This design was run with a modified .lib file in place of the original IHP SG13G2 PDK's. Gate delays, capacitances and power were changed (see the excerpt below), so these are not the results of the original IHP SG13G2. The PDK's .lef, .gds and wire RC files are unchanged.

==> src/rtl/song_reader.sv <==
// song_reader: walks a synchronous song ROM one note at a time and hands each
// {note, duration} pair to the note player with a single-cycle load strobe.
// It waits for the player's done flag before fetching the next note, and
// flags end of song (32 notes, or an early zero-duration word) with a
// one-cycle song_done pulse.
//
// Ports:
//   clk, reset_n      clock, asynchronous active-low reset
//   play              run/continue (1) or pause (0)
//   song[1:0]         song select; a change mid-song restarts at note 0
//   note_done         note player's done_with_note
//   rom_addr[6:0]     {song_l, note_index}, combinational from registers
//   rom_data[11:0]    {note[11:6], duration[5:0]}, valid 1 clock after rom_addr
//   note_to_load      registered note for the note player
//   duration_to_load  registered duration in beats
//   load_new_note     one-cycle load strobe, decoded from state
//   song_done         one-cycle registered end-of-song pulse
module song_reader #(
    parameter int unsigned NOTES_PER_SONG = 32,
    parameter int unsigned ROM_LATENCY    = 1
) (
    input  logic                                    clk,
    input  logic                                    reset_n,
    input  logic                                    play,
    input  logic [1:0]                              song,
    input  logic                                    note_done,
    output logic [$clog2(NOTES_PER_SONG)+1:0]       rom_addr,
    input  logic [11:0]                             rom_data,
    output logic [5:0]                              note_to_load,
    output logic [5:0]                              duration_to_load,
    output logic                                    load_new_note,
    output logic                                    song_done
);

    localparam int unsigned IDX_W = $clog2(NOTES_PER_SONG);
    localparam logic [IDX_W-1:0] LAST_IDX = IDX_W'(NOTES_PER_SONG - 1);

    // Only a single-cycle ROM is handled by the FETCH/DECODE pairing.
    if (ROM_LATENCY != 1) begin : g_bad_latency
        $error("song_reader: only ROM_LATENCY == 1 is supported");
    end

    typedef enum logic [2:0] {
        IDLE      = 3'd0,
        FETCH     = 3'd1,
        DECODE    = 3'd2,
        LOAD      = 3'd3,
        ARM       = 3'd4,
        WAIT_DONE = 3'd5
    } state_e;

    state_e           state_q, state_d;
    logic [1:0]       song_q, song_d;
    logic [IDX_W-1:0] idx_q, idx_d;
    logic [5:0]       note_q, note_d;
    logic [5:0]       dur_q, dur_d;
    logic             done_q, done_d;

    // State and datapath registers.
    always_ff @(posedge clk or negedge reset_n) begin
        if (!reset_n) begin
            state_q <= IDLE;
            song_q  <= 2'd0;
            idx_q   <= '0;
            note_q  <= 6'd0;
            dur_q   <= 6'd0;
            done_q  <= 1'b0;
        end else begin
            state_q <= state_d;
            song_q  <= song_d;
            idx_q   <= idx_d;
            note_q  <= note_d;
            dur_q   <= dur_d;
            done_q  <= done_d;
        end
    end

    // Next-state logic.
    always_comb begin
        state_d = state_q;
        song_d  = song_q;
        idx_d   = idx_q;
        note_d  = note_q;
        dur_d   = dur_q;
        done_d  = 1'b0;

        unique case (state_q)
            IDLE: begin
                idx_d = '0;
                if (play) begin
                    song_d  = song;
                    state_d = FETCH;
                end
            end
            FETCH: state_d = DECODE;
            DECODE: begin
                if (rom_data[5:0] == 6'd0) begin
                    done_d  = 1'b1;
                    idx_d   = '0;
                    state_d = IDLE;
                end else begin
                    note_d  = rom_data[11:6];
                    dur_d   = rom_data[5:0];
                    state_d = LOAD;
                end
            end
            LOAD: state_d = ARM;
            // note_done still reflects the previous note here; ignore it.
            ARM: state_d = WAIT_DONE;
            WAIT_DONE: begin
                if (note_done && play) begin
                    if (idx_q == LAST_IDX) begin
                        done_d  = 1'b1;
                        idx_d   = '0;
                        state_d = IDLE;
                    end else begin
                        idx_d   = idx_q + IDX_W'(1);
                        state_d = FETCH;
                    end
                end
            end
            default: state_d = IDLE;
        endcase

        // A new song select restarts from note 0 and overrides everything else.
        if (state_q != IDLE && song != song_q) begin
            song_d  = song;
            idx_d   = '0;
            note_d  = note_q;
            dur_d   = dur_q;
            done_d  = 1'b0;
            state_d = FETCH;
        end
    end

    assign rom_addr         = {song_q, idx_q};
    assign load_new_note    = (state_q == LOAD);
    assign note_to_load     = note_q;
    assign duration_to_load = dur_q;
    assign song_done        = done_q;

endmodule

==> config.mk <==
export PLATFORM = ihp-sg13g2
export DESIGN_NAME = song_reader
export DESIGN_NICKNAME = d
export VERILOG_FILES = /design/src/rtl/song_reader.sv
export SDC_FILE = /design/constraint.sdc
export NUM_CORES = 1
export LEC_CHECK = 0
export ABC_CLOCK_PERIOD_IN_PS = 1830
export BUFFER_PORTS_ARGS = -buffer_cell sg13g2_buf_4
export CAP_MARGIN = 20
export CORE_UTILIZATION = 51
export DETAILED_ROUTE_END_ITERATION = 12
export GPL_ROUTABILITY_DRIVEN = 0
export LIB_FILES = /design/modified/sg13g2_stdcell_typ_1p20V_25C.lib
export PLACE_DENSITY_LB_ADDON = 0.2
export SYNTH_ARGS = -nofsm -noshare
export SYNTH_HDL_FRONTEND = slang
export SYNTH_SLANG_ARGS = --single-unit
==> constraint.sdc <==
create_clock -name clk -period 1.83 [get_ports clk]
set_input_delay 0.183 -clock clk [delete_from_list [all_inputs] [get_ports clk]]
set_output_delay 0.183 -clock clk [all_outputs]
set_load 0.02 [all_outputs]
==> ihp-sg13g2_excerpts/config.mk <==
# Some lines of ihp-sg13g2/config.mk
# The design's config.mk overrides what is set with ?=.
export DONT_USE_CELLS += \
sg13g2_lgcp_1 \
sg13g2_sighold \
sg13g2_slgcp_1 \
sg13g2_dfrbp_2
export MIN_ROUTING_LAYER    ?= Metal2
export MAX_ROUTING_LAYER    ?= Metal5
==> ihp-sg13g2_excerpts/tech.lef <==
# Some lines of ihp-sg13g2/lef/sg13g2_tech.lef
LAYER Metal2
  TYPE ROUTING ;
  DIRECTION VERTICAL ;
  PITCH 0.48 ;
  WIDTH 0.20 ;
END Metal2
LAYER Metal3
  TYPE ROUTING ;
  DIRECTION HORIZONTAL ;
  PITCH 0.42 ;
  WIDTH 0.20 ;
END Metal3
LAYER Metal4
  TYPE ROUTING ;
  DIRECTION VERTICAL ;
  PITCH 0.48 ;
  WIDTH 0.20 ;
END Metal4
LAYER Metal5
  TYPE ROUTING ;
  DIRECTION HORIZONTAL ;
  PITCH 0.42 ;
  WIDTH 0.20 ;
END Metal5
# Some lines of ihp-sg13g2/lef/sg13g2_stdcell.lef
SITE CoreSite
  CLASS CORE ;
  SIZE 0.48 BY 3.78 ;
END CoreSite
==> ihp-sg13g2_excerpts/setRC.tcl <==
# Some lines of ihp-sg13g2/setRC.tcl
# Resistance in kohm and capacitance in pF, per um of wire. Final timing uses extracted values instead.
set_layer_rc -layer Metal2 -resistance 2.53519E-03 -capacitance 1.69121E-04
set_layer_rc -layer Metal3 -resistance 1.54329E-03 -capacitance 1.82832E-04
set_layer_rc -layer Metal4 -resistance 6.31424E-04 -capacitance 1.66454E-04
set_layer_rc -layer Metal5 -resistance 6.84051E-04 -capacitance 8.57431E-05
set_wire_rc -signal -resistance 2.07259E-03 -capacitance 1.73072E-04
set_wire_rc -clock -resistance 2.48603E-03 -capacitance 1.44812E-04
==> ihp-sg13g2_excerpts/modified/cells.lib <==
/* modified .lib: these are not the original PDK's values */
/* An excerpt, not the whole library; the values are the modified ones that the flow read. Cells:
   for some kinds of gate, the type with the most instances after synthesis (run 1). It also covers
   part of the worst setup path after layout (run 1). Delay tables are given for some arcs of that
   path, cut to the rows and columns near its slews and loads. Of an arc's conditions, only those
   that set its delay on the path are kept. Further tables are examples, with their first few index
   points only. Other cells, attributes and tables are omitted. */
/* /design/modified/sg13g2_stdcell_typ_1p20V_25C.lib (modified) */
library (sg13g2_stdcell_typ_1p20V_25C) {
  delay_model : table_lookup;
  capacitive_load_unit (1,pf);
  leakage_power_unit : "1pW";
  time_unit : "1ns";
  voltage_unit : "1V";
  input_threshold_pct_fall : 50;
  input_threshold_pct_rise : 50;
  nom_voltage : 1.2;
  output_threshold_pct_fall : 50;
  output_threshold_pct_rise : 50;
  slew_lower_threshold_pct_fall : 20;
  slew_lower_threshold_pct_rise : 20;
  slew_upper_threshold_pct_fall : 80;
  slew_upper_threshold_pct_rise : 80;
  power_lut_template (POWER_7x7ds1) {
    variable_1 : input_transition_time;
    variable_2 : total_output_net_capacitance;
  }
  lu_table_template (TIMING_DELAY_7x7ds1) {
    variable_1 : input_net_transition;
    variable_2 : total_output_net_capacitance;
  }
  power_lut_template (passive_POWER_7x1ds1) {
    variable_1 : input_transition_time;
  }
  cell (sg13g2_a21oi_1) {
    area : 9.072;
    cell_leakage_power : 306.798;
    pin (Y) {
      direction : "output";
      function : "!((A1*A2)+B1)";
      timing () {
        related_pin : "A1";
        timing_sense : negative_unate;
        timing_type : combinational;
        cell_rise (TIMING_DELAY_7x7ds1) {
          index_1 ("0.0186, 0.0966");
          index_2 ("0.001, 0.0234, 0.039");
          values ( \
            "0.0487866, 0.185851, 0.279485", \
            "0.0755537, 0.219608, 0.313684" \
          );
        }
      }
    }
    pin (A1) {
      direction : "input";
      capacitance : 0.00301392;
    }
    pin (A2) {
      direction : "input";
      capacitance : 0.00304949;
    }
    pin (B1) {
      direction : "input";
      capacitance : 0.00287829;
    }
  }
  cell (sg13g2_and2_1) {
    area : 9.072;
    cell_leakage_power : 247.698;
    pin (X) {
      direction : "output";
      function : "(A*B)";
    }
    pin (A) {
      direction : "input";
      capacitance : 0.0022883;
    }
    pin (B) {
      direction : "input";
      capacitance : 0.00228251;
    }
  }
  cell (sg13g2_and2_2) {
    area : 10.8864;
    pin (X) {
      direction : "output";
      function : "(A*B)";
      timing () {
        related_pin : "B";
        timing_sense : positive_unate;
        timing_type : combinational;
        cell_rise (TIMING_DELAY_7x7ds1) {
          index_1 ("0.0966, 0.174, 0.3294");
          index_2 ("0.001, 0.0468, 0.078");
          values ( \
            "0.145183, 0.240219, 0.293558", \
            "0.174976, 0.272135, 0.325535", \
            "0.219769, 0.321394, 0.374733" \
          );
        }
      }
    }
    pin (A) {
      direction : "input";
      capacitance : 0.00228478;
    }
    pin (B) {
      direction : "input";
      capacitance : 0.0022979;
    }
  }
  cell (sg13g2_buf_1) {
    area : 7.2576;
    pin (X) {
      direction : "output";
      function : "A";
      timing () {
        related_pin : "A";
        timing_sense : positive_unate;
        timing_type : combinational;
        cell_rise (TIMING_DELAY_7x7ds1) {
          index_1 ("0.0186, 0.0966");
          index_2 ("0.0234, 0.039");
          values ( \
            "0.18681, 0.257403", \
            "0.241749, 0.312457" \
          );
        }
      }
    }
    pin (A) {
      direction : "input";
      capacitance : 0.00205968;
    }
  }
  cell (sg13g2_buf_8) {
    area : 23.5872;
    cell_leakage_power : 997.474;
    pin (X) {
      direction : "output";
      function : "A";
    }
    pin (A) {
      direction : "input";
      capacitance : 0.00779486;
    }
  }
  cell (sg13g2_dfrbpq_1) {
    area : 48.9888;
    cell_leakage_power : 969.98;
    pin (Q) {
      direction : "output";
      function : "IQ";
      timing () {
        related_pin : "CLK";
        timing_sense : non_unate;
        timing_type : rising_edge;
        cell_rise (TIMING_DELAY_7x7ds1) {
          index_1 ("0.0966, 0.174, 0.3294");
          index_2 ("0.001, 0.0234");
          values ( \
            "0.211332, 0.283075", \
            "0.239312, 0.310923", \
            "0.281223, 0.35281" \
          );
        }
      }
    }
    pin (CLK) {
      direction : "input";
      capacitance : 0.00304665;
      internal_power () {
        rise_power (passive_POWER_7x1ds1) {
          index_1 ("0.0186, 0.0966");
          values ( \
            "0.00938978, 0.00906142" \
          );
        }
      }
    }
    pin (D) {
      direction : "input";
      capacitance : 0.00156158;
    }
    pin (RESET_B) {
      direction : "input";
      capacitance : 0.00559533;
    }
    ff (IQ,IQN) {
      clear : "RESET_B'";
      clocked_on : "CLK";
      next_state : "D";
    }
  }
  cell (sg13g2_inv_1) {
    area : 5.4432;
    cell_leakage_power : 85.0543;
    pin (Y) {
      direction : "output";
      function : "!(A)";
      timing () {
        related_pin : "A";
        timing_sense : negative_unate;
        timing_type : combinational;
        cell_rise (TIMING_DELAY_7x7ds1) {
          index_1 ("0.0186, 0.0966");
          index_2 ("0.001, 0.0234, 0.039");
          values ( \
            "0.0302301, 0.124798, 0.188361", \
            "0.0585551, 0.187247, 0.253343" \
          );
        }
      }
    }
    pin (A) {
      direction : "input";
      capacitance : 0.0030395;
    }
  }
  cell (sg13g2_mux2_1) {
    area : 18.144;
    cell_leakage_power : 490.215;
    pin (X) {
      direction : "output";
      function : "(!S*A0)+(S*A1)";
      timing () {
        related_pin : "S";
        timing_sense : negative_unate;
        timing_type : combinational;
        when : "(A0 * !A1)";
        cell_rise (TIMING_DELAY_7x7ds1) {
          index_1 ("0.3294, 0.6408, 1.263");
          index_2 ("0.001, 0.0234");
          values ( \
            "0.330287, 0.445464", \
            "0.397763, 0.513335", \
            "0.483681, 0.600122" \
          );
        }
      }
      internal_power () {
        related_pin : "S";
        rise_power (POWER_7x7ds1) {
          index_1 ("0.0186, 0.0966");
          index_2 ("0.001, 0.0234, 0.039");
          values ( \
            "0.0105291, 0.0109705, 0.0110024", \
            "0.0104231, 0.0108422, 0.01091" \
          );
        }
      }
    }
    pin (A0) {
      direction : "input";
      capacitance : 0.00297519;
    }
    pin (A1) {
      direction : "input";
      capacitance : 0.00308653;
    }
    pin (S) {
      direction : "input";
      capacitance : 0.00540383;
    }
  }
  cell (sg13g2_nand3_1) {
    area : 9.072;
    cell_leakage_power : 155.189;
    pin (Y) {
      direction : "output";
      function : "!(A*B*C)";
      timing () {
        related_pin : "A";
        timing_sense : negative_unate;
        timing_type : combinational;
        cell_fall (TIMING_DELAY_7x7ds1) {
          index_1 ("0.174, 0.3294");
          index_2 ("0.0234, 0.039, 0.0648");
          values ( \
            "0.39111, 0.53905, 0.778154", \
            "0.482371, 0.644992, 0.892581" \
          );
        }
      }
      internal_power () {
        related_pin : "C";
        rise_power (POWER_7x7ds1) {
          index_1 ("0.0186, 0.0966");
          index_2 ("0.001, 0.0234");
          values ( \
            "0.00249136, 0.00250398", \
            "0.00226645, 0.00239096" \
          );
        }
      }
    }
    pin (A) {
      direction : "input";
      capacitance : 0.0024478;
    }
    pin (B) {
      direction : "input";
      capacitance : 0.00255807;
    }
    pin (C) {
      direction : "input";
      capacitance : 0.00253229;
    }
  }
  cell (sg13g2_nor2_1) {
    area : 7.2576;
    cell_leakage_power : 225.552;
    pin (Y) {
      direction : "output";
      function : "!(A+B)";
      timing () {
        related_pin : "A";
        timing_sense : negative_unate;
        timing_type : combinational;
        cell_rise (TIMING_DELAY_7x7ds1) {
          index_1 ("0.0186, 0.0966, 0.174");
          index_2 ("0.001, 0.0234");
          values ( \
            "0.0641803, 0.264563", \
            "0.100384, 0.312181", \
            "0.120056, 0.35373" \
          );
        }
      }
    }
    pin (A) {
      direction : "input";
      capacitance : 0.00322312;
    }
    pin (B) {
      direction : "input";
      capacitance : 0.0030942;
    }
  }
  cell (sg13g2_o21ai_1) {
    area : 9.072;
    cell_leakage_power : 197.558;
    pin (Y) {
      direction : "output";
      function : "!((A1+A2)*B1)";
      timing () {
        related_pin : "A1";
        timing_sense : negative_unate;
        timing_type : combinational;
        cell_rise (TIMING_DELAY_7x7ds1) {
          index_1 ("0.0186, 0.0966");
          index_2 ("0.001, 0.0234, 0.039");
          values ( \
            "0.0862255, 0.288479, 0.426969", \
            "0.122999, 0.330281, 0.469137" \
          );
        }
      }
    }
    pin (A1) {
      direction : "input";
      capacitance : 0.00306811;
    }
    pin (A2) {
      direction : "input";
      capacitance : 0.00303995;
    }
    pin (B1) {
      direction : "input";
      capacitance : 0.00292076;
    }
  }
  cell (sg13g2_or2_1) {
    area : 9.072;
    cell_leakage_power : 276.897;
    pin (X) {
      direction : "output";
      function : "(A+B)";
      timing () {
        related_pin : "A";
        timing_sense : positive_unate;
        timing_type : combinational;
        cell_rise (TIMING_DELAY_7x7ds1) {
          index_1 ("0.0186, 0.0966, 0.174");
          index_2 ("0.001, 0.0234");
          values ( \
            "0.0806044, 0.174948", \
            "0.133748, 0.22884", \
            "0.168021, 0.264356" \
          );
        }
      }
    }
    pin (A) {
      direction : "input";
      capacitance : 0.00298719;
    }
    pin (B) {
      direction : "input";
      capacitance : 0.00277952;
    }
  }
  cell (sg13g2_xnor2_1) {
    area : 14.5152;
    cell_leakage_power : 541.452;
    pin (Y) {
      direction : "output";
      function : "!(A^B)";
      timing () {
        related_pin : "B";
        timing_sense : positive_unate;
        timing_type : combinational;
        when : "A";
        cell_rise (TIMING_DELAY_7x7ds1) {
          index_1 ("0.0186, 0.0966, 0.174");
          index_2 ("0.001, 0.0234");
          values ( \
            "0.0762405, 0.151084", \
            "0.112371, 0.188901", \
            "0.13628, 0.213812" \
          );
        }
      }
    }
    pin (A) {
      direction : "input";
      capacitance : 0.00505961;
    }
    pin (B) {
      direction : "input";
      capacitance : 0.00457948;
    }
  }
}
The following results are with the modified .lib, not the original.
# Word level (Yosys, flattened, before mapping)
# Cells that the tools add are included.
# totals
reg_bits	23
latchBits	0
ramBits	0
romBits	0
inputBits	18
word_cells	50
mem_count	0
# op_classes
n_addsub	1
multipliers	0
div	0
order_cmp	0
n_eq_ne	10
n_shift	0
n_mux	19
n_bitwise	2
reduce_logical	12
# op_table
op	n
5-bit 2-to-1 mux	4
3-bit one-hot mux with 6 select lines	1
5-bit one-hot mux with 3 select lines	1
3-bit 2-to-1 mux	3
3-bit inequality test (second input constant)	3
2-bit 2-to-1 mux	4
3-bit by 2-bit == test with 1-bit output (second input constant)	2
3-bit == test (second input constant)	2
6-bit zero test	1
3-bit AND reduction	2
5-bit by 1-bit adder with 5-bit output (second input constant)	1
5-bit == test (second input constant)	1
1-bit 2-to-1 mux	5
2-bit AND reduction	2
2-bit nonzero test	2
4-bit nonzero test	1
3-bit by 1-bit == test with 1-bit output (second input constant)	1
3-bit zero test	1
3-bit nonzero test	1
1-bit logical AND	2
2-bit inequality test	1
1-bit NOT	2
1-bit one-hot mux with 2 select lines	1

# Longest topological paths before layout
# Gate-level depths: netlist (run 1).
# depth
depth_word	5
ltp_mapped	7
depth_no_buf	5

# Worst setup path before layout (run 1)
# Ideal clock, no wire load.
# synth_timing
path_kind	register to register
start	register song_q[0]
end	register dur_q[2] (netlist: duration_to_load[2])
setup_ns	0.142
arrival_ns	1.523
required_ns	1.688
setup_slack_ns	0.166
path_stages_with_launch	8
n_path_buf	2
cell_sequence	dfrbpq_1 > xnor2_1 > and2_2 > buf_8 > nand3_1 > nor2b_2 > buf_8 > mux2_1
# synth_via
elab_chain_len	4
# synth_rtl
element	line	rtl
from (decl)	53	logic [1:0] song_q, song_d;
from (signal assigned)	70	song_q <= song_d;
2-bit inequality test	126	if (state_q != IDLE && song != song_q) begin
1-bit logical AND	126	
1-bit NOT (no line)	-	
3-bit AND reduction (no line)	-	
to (signal assigned)	73	dur_q <= dur_d;
to (decl)	56	logic [5:0] dur_q, dur_d;
# Every way passes these cells.
# A chain may end at the register's enable or synchronous reset.

# Final worst setup path (run 1)
# layout_timing
start	register song_q[0]
end	register idx_q[0]
# layout_via
elab_chain_len	4
word_cells_on_any_way	7
cone_classes	3 x eq/ne; 1 x mux; 3 x reduce/logical
# layout_rtl
element	line	rtl
2-bit inequality test (*)	126	
1-bit logical AND (*)	126	
3-bit inequality test (no line) or 4-bit nonzero test (tied branches)	-	
3-bit AND reduction (no line)	-	
to (signal assigned)	71	idx_q <= idx_d;
to (decl)	54	logic [IDX_W-1:0] idx_q, idx_d;
# Every way passes the cells marked *; elsewhere a longest branch is shown, timed or not.

# Use of the excerpt's cells after synthesis (run 1)
# synth_cells_by_type
lib_cell	n	area_um2
dfrbpq_1	23	1126.7
mux2_1	12	217.7
nand3_1	11	99.8
nor2_1	8	58.1
a21oi_1	4	36.3
o21ai_1	4	36.3
buf_8	3	70.8
xnor2_1	3	43.5
and2_1	2	18.1
and2_2	1	10.9
or2_1	1	9.1
inv_1	1	5.4
types not in the excerpt (12)	30	348.4
total	103	2081.1

# Slew, load and delay along the final worst setup path (run 1)
# Loads are pin plus wire capacitance. Wire resistance can move a delay away from a plain table lookup.
# layout_path_start
path_kind	register to register
launch_clock_arrival_ns	0.3392
# layout_path_arcs
lib_cell	pins	edges	wire_delay_in_ns	input_slew_ns	fanout	load_pF	arc_delay_ns	out_arrival_ns
dfrbpq_1	CLK->Q	rise->rise	0.0000	0.1122	3	0.0155	0.2634	0.6026
xnor2_1	B->Y	rise->rise	0.0002	0.0778	2	0.0077	0.1265	0.7292
and2_2	B->X	rise->rise	0.0001	0.1090	2	0.0076	0.1638	0.8930
buf_1	A->X	rise->rise	0.0001	0.0443	7	0.0256	0.2146	1.1077
nand3_1	A->Y	rise->fall	0.0003	0.1787	5	0.0239	0.3980	1.5060
mux2_1	S->X	fall->rise	0.0005	0.3495	1	0.0023	0.3414	1.8479
# layout_path_end
arrival_ns	1.8479
required_ns	2.0407
setup_slack_ns	0.1928

The following results are with the modified .lib, not the original.
==> out/qor.csv, run 1 <==
metric;value;unit
CTS sink count;23;
area leader, netlist;dfrbpq_1;
Final setup viols;0;
worst path buffer plus inverter count;1;
fin crit period;1640;ps
Max IR drop VDD;0.00270;V
initial antenna violation count;0;
synthesized area per cell;20.2;um2
Cell Count Post-Placement;145;
synth unique cells;24;
syn_nets;121;
Port Buffers;38;
CP startpoint;song_q[0]$_DFFE_PN0P_;
clk buf depth;2;
CP Data Required Time;2040;ps
Die ar.;9780;um2
Max Cap Viol;0;
fin nets;173;
fill count;172;
synth warn;1;
initial drt markers;35;
Synth area leaders;dfrbpq_1 54%, mux2_1 10%, nand3_1 4.8%;
via density per instance;5.94;
CP endpoint;idx_q[0]$_DFFE_PN0P_;
Mapped Cells;103;
relative slew slack;0.803;
vias in the first global route;983;
worst r2r src;song_q[0]$_DFFE_PN0P_;
Worst Max-Slew Pin Slew;493;ps
Final Non-Filler Cells;154;
Worst-path clk slew;120;ps
PwrDens;479;nW/um2
R2R Path End;idx_q[0]$_DFFE_PN0P_;
gr ovfl total;0;
Via Count;915;
CP Depth;5;
starting density of the core;0.543;
Yosys top cell area share;0.541;
setup TNS;0;ps
P_leak;190;nW
Clock H-tree levels;2;
first-pass GRT wire length;6370;um
Skew-Pair Late Insertion Delay;340;ps
Die X;98.9;um
RSZ-0062 raised after global routing;no;
area delta synth->final;29.5;%
WL per Instance;26.3;um
CORE AREA;3830;um2
Post-Syn Area;2080;um2
worst clock skew;11.1;ps
FMAX;0.611;GHz
Critical Path Source Type;register;
#FFs+latches synth;23;
CTS Hold Buffers Added;0;
crit-path max FO;7;
DRT Wirelength;4050;um
final period utilization;0.895;
CP max stage cell;nand3_1;
largest net degree at the start of global routing;9;
overall routing resource usage;0.0620;
max-slew violations;0;
# Taps;0;
share of cells above drive strength 1;0.331;
die height;98.9;um
CP peak stage delay;400;ps
max-fanout violation count;0;
row count;16;
crit end category;register;
diode count;0;
status;finished, final reports clean;
CP arrival;1850;ps
Crit Path Class;reg -> reg;
CTS tree;done;
hold crit path type;in -> async;
1st-pass router iterations;4;
CP delay by family, top;simple AND/OR/NAND/NOR gates;
critical-path cell list;xnor2_1 > and2_2 > buf_1 > nand3_1 > mux2_1;
Reg2Reg Setup Slack;190;ps
final hold viol count;0;
register area share after synthesis;0.541;
Final ANT Viol Nets;0;
FF-to-FF path depth;5;
DP HPWL;3220;um
root buffer cell;buf_2;
io pins;39;
drc violations;0;
CTS buffer count;5;
-- Yosys cell counts (all sizes together) --
cell,count
nand3,11
a21oi,4
a21o,3
xnor2,3
or2,1
buf,4
mux2,15
a221oi,1
nor3,2
inv,1
nand4,6
nor2,9
nand2,7
nor2b,4
o21ai,4
and2,3
and4,1
dfrbpq,23
nor4,1
-- worst min-delay path by stage --
stage               slack, ps                  from  cells after the start                         endpoint
detailed placement        400  idx_q[1]$_DFFE_PN0P_                      1             idx_q[1]$_DFFE_PN0P_
CTS                       120          rom_data[10]                      2      note_to_load[4]$_DFFE_PN0P_
finish                    120               reset_n                      1             idx_q[3]$_DFFE_PN0P_
floorplan                 290               reset_n                      0  duration_to_load[0]$_DFFE_PN0P_
global route               80               reset_n                      1             idx_q[3]$_DFFE_PN0P_
global placement          380  idx_q[1]$_DFFE_PN0P_                      1             idx_q[1]$_DFFE_PN0P_
-- layout by cell type, fill, tap and decap left out, drive strengths merged --
cell and count:
nand3 11, a21o 3, mux2 15, nand2 7, nand4 6, o21ai 4
nor2b 4, and4 1, and2 3, inv 2, nor4 1, a221oi 1
nor2 9, or2 1, dfrbpq 23, buf 54, a21oi 4, xnor2 3
nor3 2
-- repair_timing --
item / 4_1_cts / 5_1_grt
resized for setup: 0 / 0
endpoints found under the setup margin: 0 / 8
setup buffers: 0 / 3
-- per-stage QoR --
step,total power [mW],cell area (um2),util,hold WS [ps],setup slack (ps)
after floorplan,0.989,2080,-,289,166
after global placement,1.13,2620,0.684,384,118
after detailed placement,1.14,2620,0.684,401,70.1
after CTS,1.30,2670,0.697,117,107
after global routing,1.36,2690,0.703,76.6,42.1
final,1.29,2690,0.703,123,193
-- registers in the layout (all words and copies together) (netlist names) --
register          count
duration_to_load      6
song_q                2
song_done             1
note_to_load          6
state_q               3
idx_q                 5
-- where the power goes --
part,internal (mW),switching (mW)
combinational,0.209,0.175
clock,0.0541,0.108
sequential,0.690,0.0532
total,0.953,0.337
-- layout make-up --
| class | instances | area, um2 | share of cell area |
|---|---|---|---|
| Clock buffer | 5 | 45.4 | 0.0168 |
| Clock inverter | 1 | 5.44 | 0.00202 |
| Inverter | 1 | 5.44 | 0.00202 |
| Multi-Input combinational cell | 75 | 864 | 0.321 |
| Sequential cell | 23 | 1130 | 0.418 |
| Timing Repair Buffer | 49 | 648 | 0.240 |
-- metal layers --
| metal | up-vias | global-route usage | wire, um |
|---|---|---|---|
| Metal1 | 490 | - | - |
| Metal2 | 415 | 0.163 | 2320 |
| Metal3 | 10 | 0.0935 | 1680 |
| Metal4 | 0 | 0 | 44 |
| Metal5 | - | 0 | 0 |
-- logic make-up (layout without fill, tap and decap cells) --
logic type / count (synthesis) / in the layout / synth area share
mux: 15 / 15 / 0.133
simple gates: 45 / 45 / 0.201
compound gates: 12 / 12 / 0.0602
buf+inv: 5 / 56 / 0.0436
flops: 23 / 23 / 0.541
xor+xnor: 3 / 3 / 0.0209
Power figures use the tool's default switching activity.
==> run 2, diff against run 1 <==
Settings changed: CORE_MARGIN from default to 20, SETUP_SLACK_MARGIN from default to 0.2.
The following results are with the modified .lib, not the original.
==> run 2 against run 1 <==
Compared with the run above:
- hold slack got worse by 36 ps
- via count increased by 2.4%
- global-route usage fell by 0.74 points
- sequential share of layout area shrank 0.75 points
- utilization up 1.8 points
- sequential power rose by 0.8%
- clock power grew 10%
- cell area grew 2.5%
- routed wire length down 0.17%
- critical endpoint is now song_q[0]$_DFFE_PN0P_
- largest cell class unchanged
- largest power group unchanged
- highest routed layer unchanged
==> out/qor.csv, run 2 (synthesis gave the netlist of run 1 again) <==
metric;value;unit
status;finished, final reports clean;
Final Hold Slack;87.0;ps
Util after Layout;0.721;
final period utilization;0.884;
worst slack, placed;125;ps
CP arrival;1840;ps
io pins;39;
overall routing resource usage;0.0546;
die height;104;um
Final setup viols;0;
initial drt markers;39;
CTS buffer count;5;
fill count;172;
hold crit path type;in -> async;
drc violations;0;
via density per instance;5.89;
final hold viol count;0;
crit-path max FO;6;
WL per Instance;25.4;um
Die X;104;um
R2R Path End;song_q[0]$_DFFE_PN0P_;
gr ovfl total;0;
FF-to-FF path depth;3;
PwrDens;478;nW/um2
CTS tree;done;
DP HPWL;3220;um
Final Non-Filler Cells;159;
Reg2Reg Setup Slack;210;ps
vias in the first global route;950;
CP endpoint;song_q[0]$_DFFE_PN0P_;
starting density of the core;0.543;
Worst-path clk slew;110;ps
CP Data Required Time;2050;ps
worst r2r src;state_q[1]$_DFFE_PN0P_;
RSZ-0062 raised after global routing;yes;
CORE AREA;3830;um2
CP startpoint;state_q[1]$_DFFE_PN0P_;
row count;16;
max-fanout violation count;0;
Max IR drop VDD;0.00264;V
Die ar.;10800;um2
clk buf depth;2;
share of cells above drive strength 1;0.371;
Critical Path Source Type;register;
CTS sink count;23;
fin nets;176;
diode count;0;
FMAX;0.618;GHz
commonest non-fill, non-tap cell in the layout;buf_4;
Worst Max-Slew Pin Slew;528;ps
DRT Wirelength;4040;um
first-pass GRT wire length;6320;um
crit end category;register;
1st-pass router iterations;4;
Final ANT Viol Nets;0;
max-slew violations;0;
# Taps;0;
Via Count;937;
initial antenna violation count;0;
Crit Path Class;reg -> reg;
Port Buffers;38;
Skew-Pair Late Insertion Delay;370;ps
worst clock skew;23.1;ps
setup TNS;0;ps
P_leak;183;nW
fin crit period;1620;ps
area delta synth->final;32.7;%
Clock H-tree levels;2;
relative slew slack;0.789;
root buffer cell;buf_2;
commonest non-fill, non-tap cells in the layout;38 x buf_4, 19 x dfrbpq_1, 12 x mux2_1, 12 x buf_1, 11 x nand3_1;
Final WS setup;213;ps
Max Cap Viol;0;
largest net degree at the start of global routing;9;
Cell Count Post-Placement;146;
-- run 2: changes by cell type in the layout (fill, tap and decap cells not counted) --
cell	before	now
dfrbpq_1	23	19
dfrbpq_2	0	4
buf_1	10	12
buf_2	5	7
buf_8	1	2
nor2_1	8	7
nor2_2	1	2
-- run 2: where the power goes --
group / total [mW] / switching [mW] / internal, mW
combinational: 0.391 / 0.176 / 0.214
sequential: 0.749 / 0.0559 / 0.693
clock: 0.179 / 0.113 / 0.0655
-- run 2: worst min path at each step --
stage,from,to,slack [ps]
2_1_floorplan,reset_n,duration_to_load[0]$_DFFE_PN0P_,290
3_3_place_gp,idx_q[1]$_DFFE_PN0P_,idx_q[1]$_DFFE_PN0P_,390
3_5_place_dp,idx_q[1]$_DFFE_PN0P_,idx_q[1]$_DFFE_PN0P_,390
4_1_cts,reset_n,note_to_load[5]$_DFFE_PN0P_,80
5_1_grt,reset_n,note_to_load[5]$_DFFE_PN0P_,50
6_report,reset_n,note_to_load[5]$_DFFE_PN0P_,90
-- run 2: what timing repair did --
| item | CTS | global route |
|---|---|---|
| endpoints found under the setup margin | 3 | 13 |
| setup buffers | 0 | 5 |
| pin swaps | 0 | 1 |
| hold buffers | 0 | 0 |
| gates resized for setup | 1 | 5 |
-- run 2: metrics by stage --
| stage | total power, mW | area (um2) |
|---|---|---|
| 5_1_grt | 1.38 | 2760 |
| 2_1_floorplan | 0.990 | 2080 |
| 3_5_place_dp | 1.15 | 2630 |
| 4_1_cts | 1.31 | 2700 |
| 6_report | 1.32 | 2760 |
| 3_3_place_gp | 1.13 | 2630 |
-- run 2: critical path, stage by stage, from the launching register on --
cell and delay (ps):
dfrbpq_1 290, buf_1 230, nor3_1 510, mux2_2 470
-- run 2: area by class of cell --
| class | instances | area [um2] | area share |
|---|---|---|---|
| Clock buffer | 7 | 59.9 | 0.0217 |
| Sequential cell | 23 | 1130 | 0.411 |
| Inverter | 1 | 5.44 | 0.00197 |
| Multi-Input combinational cell | 75 | 867 | 0.314 |
| Clock inverter | 1 | 5.44 | 0.00197 |
| Timing Repair Buffer | 52 | 689 | 0.250 |
-- run 2: metal layers --
layer   vias up  track usage  routed length, um
Metal1      499            -                  -
Metal2      428        0.141               2320
Metal3       10       0.0851               1700
Metal4        0            0                 30
Metal5        -            0                  0
==> run 3, diff against run 2 <==
Settings changed: CORE_MARGIN 20 to 17.
The following results are with the modified .lib, not the original.
==> run 3 against run 2 <==
Compared with the run above:
- hold slack gained 15 ps
- register-to-register slack got worse by 20 ps
- routed wire length rose by 7.4%
- power grew 3.7%
- via count grew 5.2%
- flip-flop and latch count did not move
- sequential power decreased by 0.8%
- cell count grew 5.7%
- critical path type unchanged
==> out/qor.csv, run 3 (synthesis gave the netlist of run 1 again) <==
metric;value;unit
initial antenna violation count;0;
GRT Metal2 Usage;0.183;
CTS buffer count;5;
# Taps;0;
Max IR drop VDD;0.00199;V
largest net degree at the start of global routing;9;
CORE AREA;3830;um2
first-pass GRT wire length;6550;um
status;finished, final reports clean;
via density per instance;5.87;
io pins;39;
CTS tree;done;
WL per Instance;25.9;um
setup TNS;0;ps
commonest non-fill, non-tap cells in the layout;39 x buf_4, 20 x buf_1, 20 x dfrbpq_1;
CP arrival;1860;ps
Final setup viols;0;
diode count;0;
final period utilization;0.892;
Die ar.;9580;um2
GRT Metal3 Usage;0.0882;
final total power;1.37;mW
Via Count;986;
crit end category;register;
share of cells above drive strength 1;0.369;
fin crit period;1630;ps
vias in the first global route;956;
PwrDens;480;nW/um2
Metal4 Use GR;0;
starting density of the core;0.543;
commonest non-fill, non-tap cell in the layout;buf_4;
CP Data Required Time;2050;ps
Crit Path Class;reg -> reg;
max-fanout violation count;0;
P_leak;174;nW
drc violations;0;
area delta synth->final;36.8;%
initial drt markers;67;
CTS sink count;23;
clk buf depth;2;
crit-path max FO;7;
Worst Max-Slew Pin Slew;367;ps
die height;97.9;um
FMAX;0.613;GHz
overall routing resource usage;0.0647;
final hold viol count;0;
DP HPWL;3360;um
1st-pass router iterations;4;
fin nets;185;
hold crit path type;in -> async;
Skew-Pair Late Insertion Delay;360;ps
max-slew violations;0;
Max Cap Viol;0;
Port Buffers;38;
relative slew slack;0.854;
root buffer cell;buf_2;
gr ovfl total;0;
Worst-path clk slew;140;ps
grt peak-use layer;Metal2;
Critical Path Source Type;register;
row count;16;
Die X;97.9;um
Final ANT Viol Nets;0;
RSZ-0062 raised after global routing;yes;
DRT Wirelength;4340;um
worst clock skew;24.3;ps
Clock H-tree levels;2;
## run 3: changes by cell type in the layout (fill, tap and decap cells not counted)
cell and delta:
dfrbpq_2 -1, buf_1 +8, nand2_2 +1, nor2b_1 -1
buf_4 +1, nor3_2 +1, dfrbpq_1 +1, nor2b_2 +1
nor3_1 -1, nand2_1 -1
## run 3: critical path: stages, from the launching register on
cell and delay, ps:
dfrbpq_2 250, xnor2_1 110, and2_2 150, nand3_1 170, nor2b_2 280, buf_1 240, mux2_2 330
## run 3: final cells by class
| type | count | area (um2) |
|---|---|---|
| inverter | 1 | 5.44 |
| fill | 169 | 985 |
| clock buffer | 7 | 59.9 |
| sequential | 23 | 1130 |
| multi-input combinational | 75 | 882 |
| clock inverter | 1 | 5.44 |
| timing repair buffer | 61 | 762 |
## run 3: power breakdown
group	internal, mW	total [mW]	switching [mW]
clock	0.0656	0.179	0.114
sequential	0.693	0.743	0.0501
combinational	0.246	0.445	0.199
total	1.00	1.37	0.363
## run 3: metrics by stage
| step | instance area, um2 | instances | setup slack [ps] | util | hold slack, ps |
|---|---|---|---|---|---|
| 6_report | 2850 | 168 | 198 | 0.743 | 102 |
| 5_1_grt | 2850 | 168 | 95.2 | 0.743 | 64.2 |
| 4_1_cts | 2760 | 161 | 119 | 0.721 | 94.8 |
| 3_5_place_dp | 2650 | 148 | 19.0 | 0.691 | 384 |
| 3_3_place_gp | 2650 | 148 | 66.0 | 0.691 | 386 |
| 2_1_floorplan | 2080 | 103 | 232 | - | 289 |
## run 3: final timing paths
path / from / endpoint / slack [ps] / cells after the start
max in group asynchronous: reset_n / song_done$_DFF_PN0_ / 1210 / 2
min in group clk: rom_data[8] / note_to_load[2]$_DFFE_PN0P_ / 130 / 2
hold reg to reg: idx_q[1]$_DFFE_PN0P_ / idx_q[1]$_DFFE_PN0P_ / 410 / 1
hold / removal: reset_n / idx_q[3]$_DFFE_PN0P_ / 100 / 1
setup reg to reg: song_q[1]$_DFFE_PN0P_ / duration_to_load[0]$_DFFE_PN0P_ / 200 / 6
setup / recovery: song_q[1]$_DFFE_PN0P_ / duration_to_load[0]$_DFFE_PN0P_ / 200 / 6
## run 3: layer usage
metal	up-vias	wire (um)
Metal5	-	0
Metal4	0	116
Metal3	20	1620
Metal2	448	2610
Metal1	518	-
## run 3: repair_timing
| action | 4_1_cts | 5_1_grt |
|---|---|---|
| gates resized for setup | 3 | 7 |
| pin swaps | 0 | 2 |
| setup endpoints to repair | 14 | 17 |
| hold buffers | 0 | 0 |
| setup buffers | 5 | 7 |
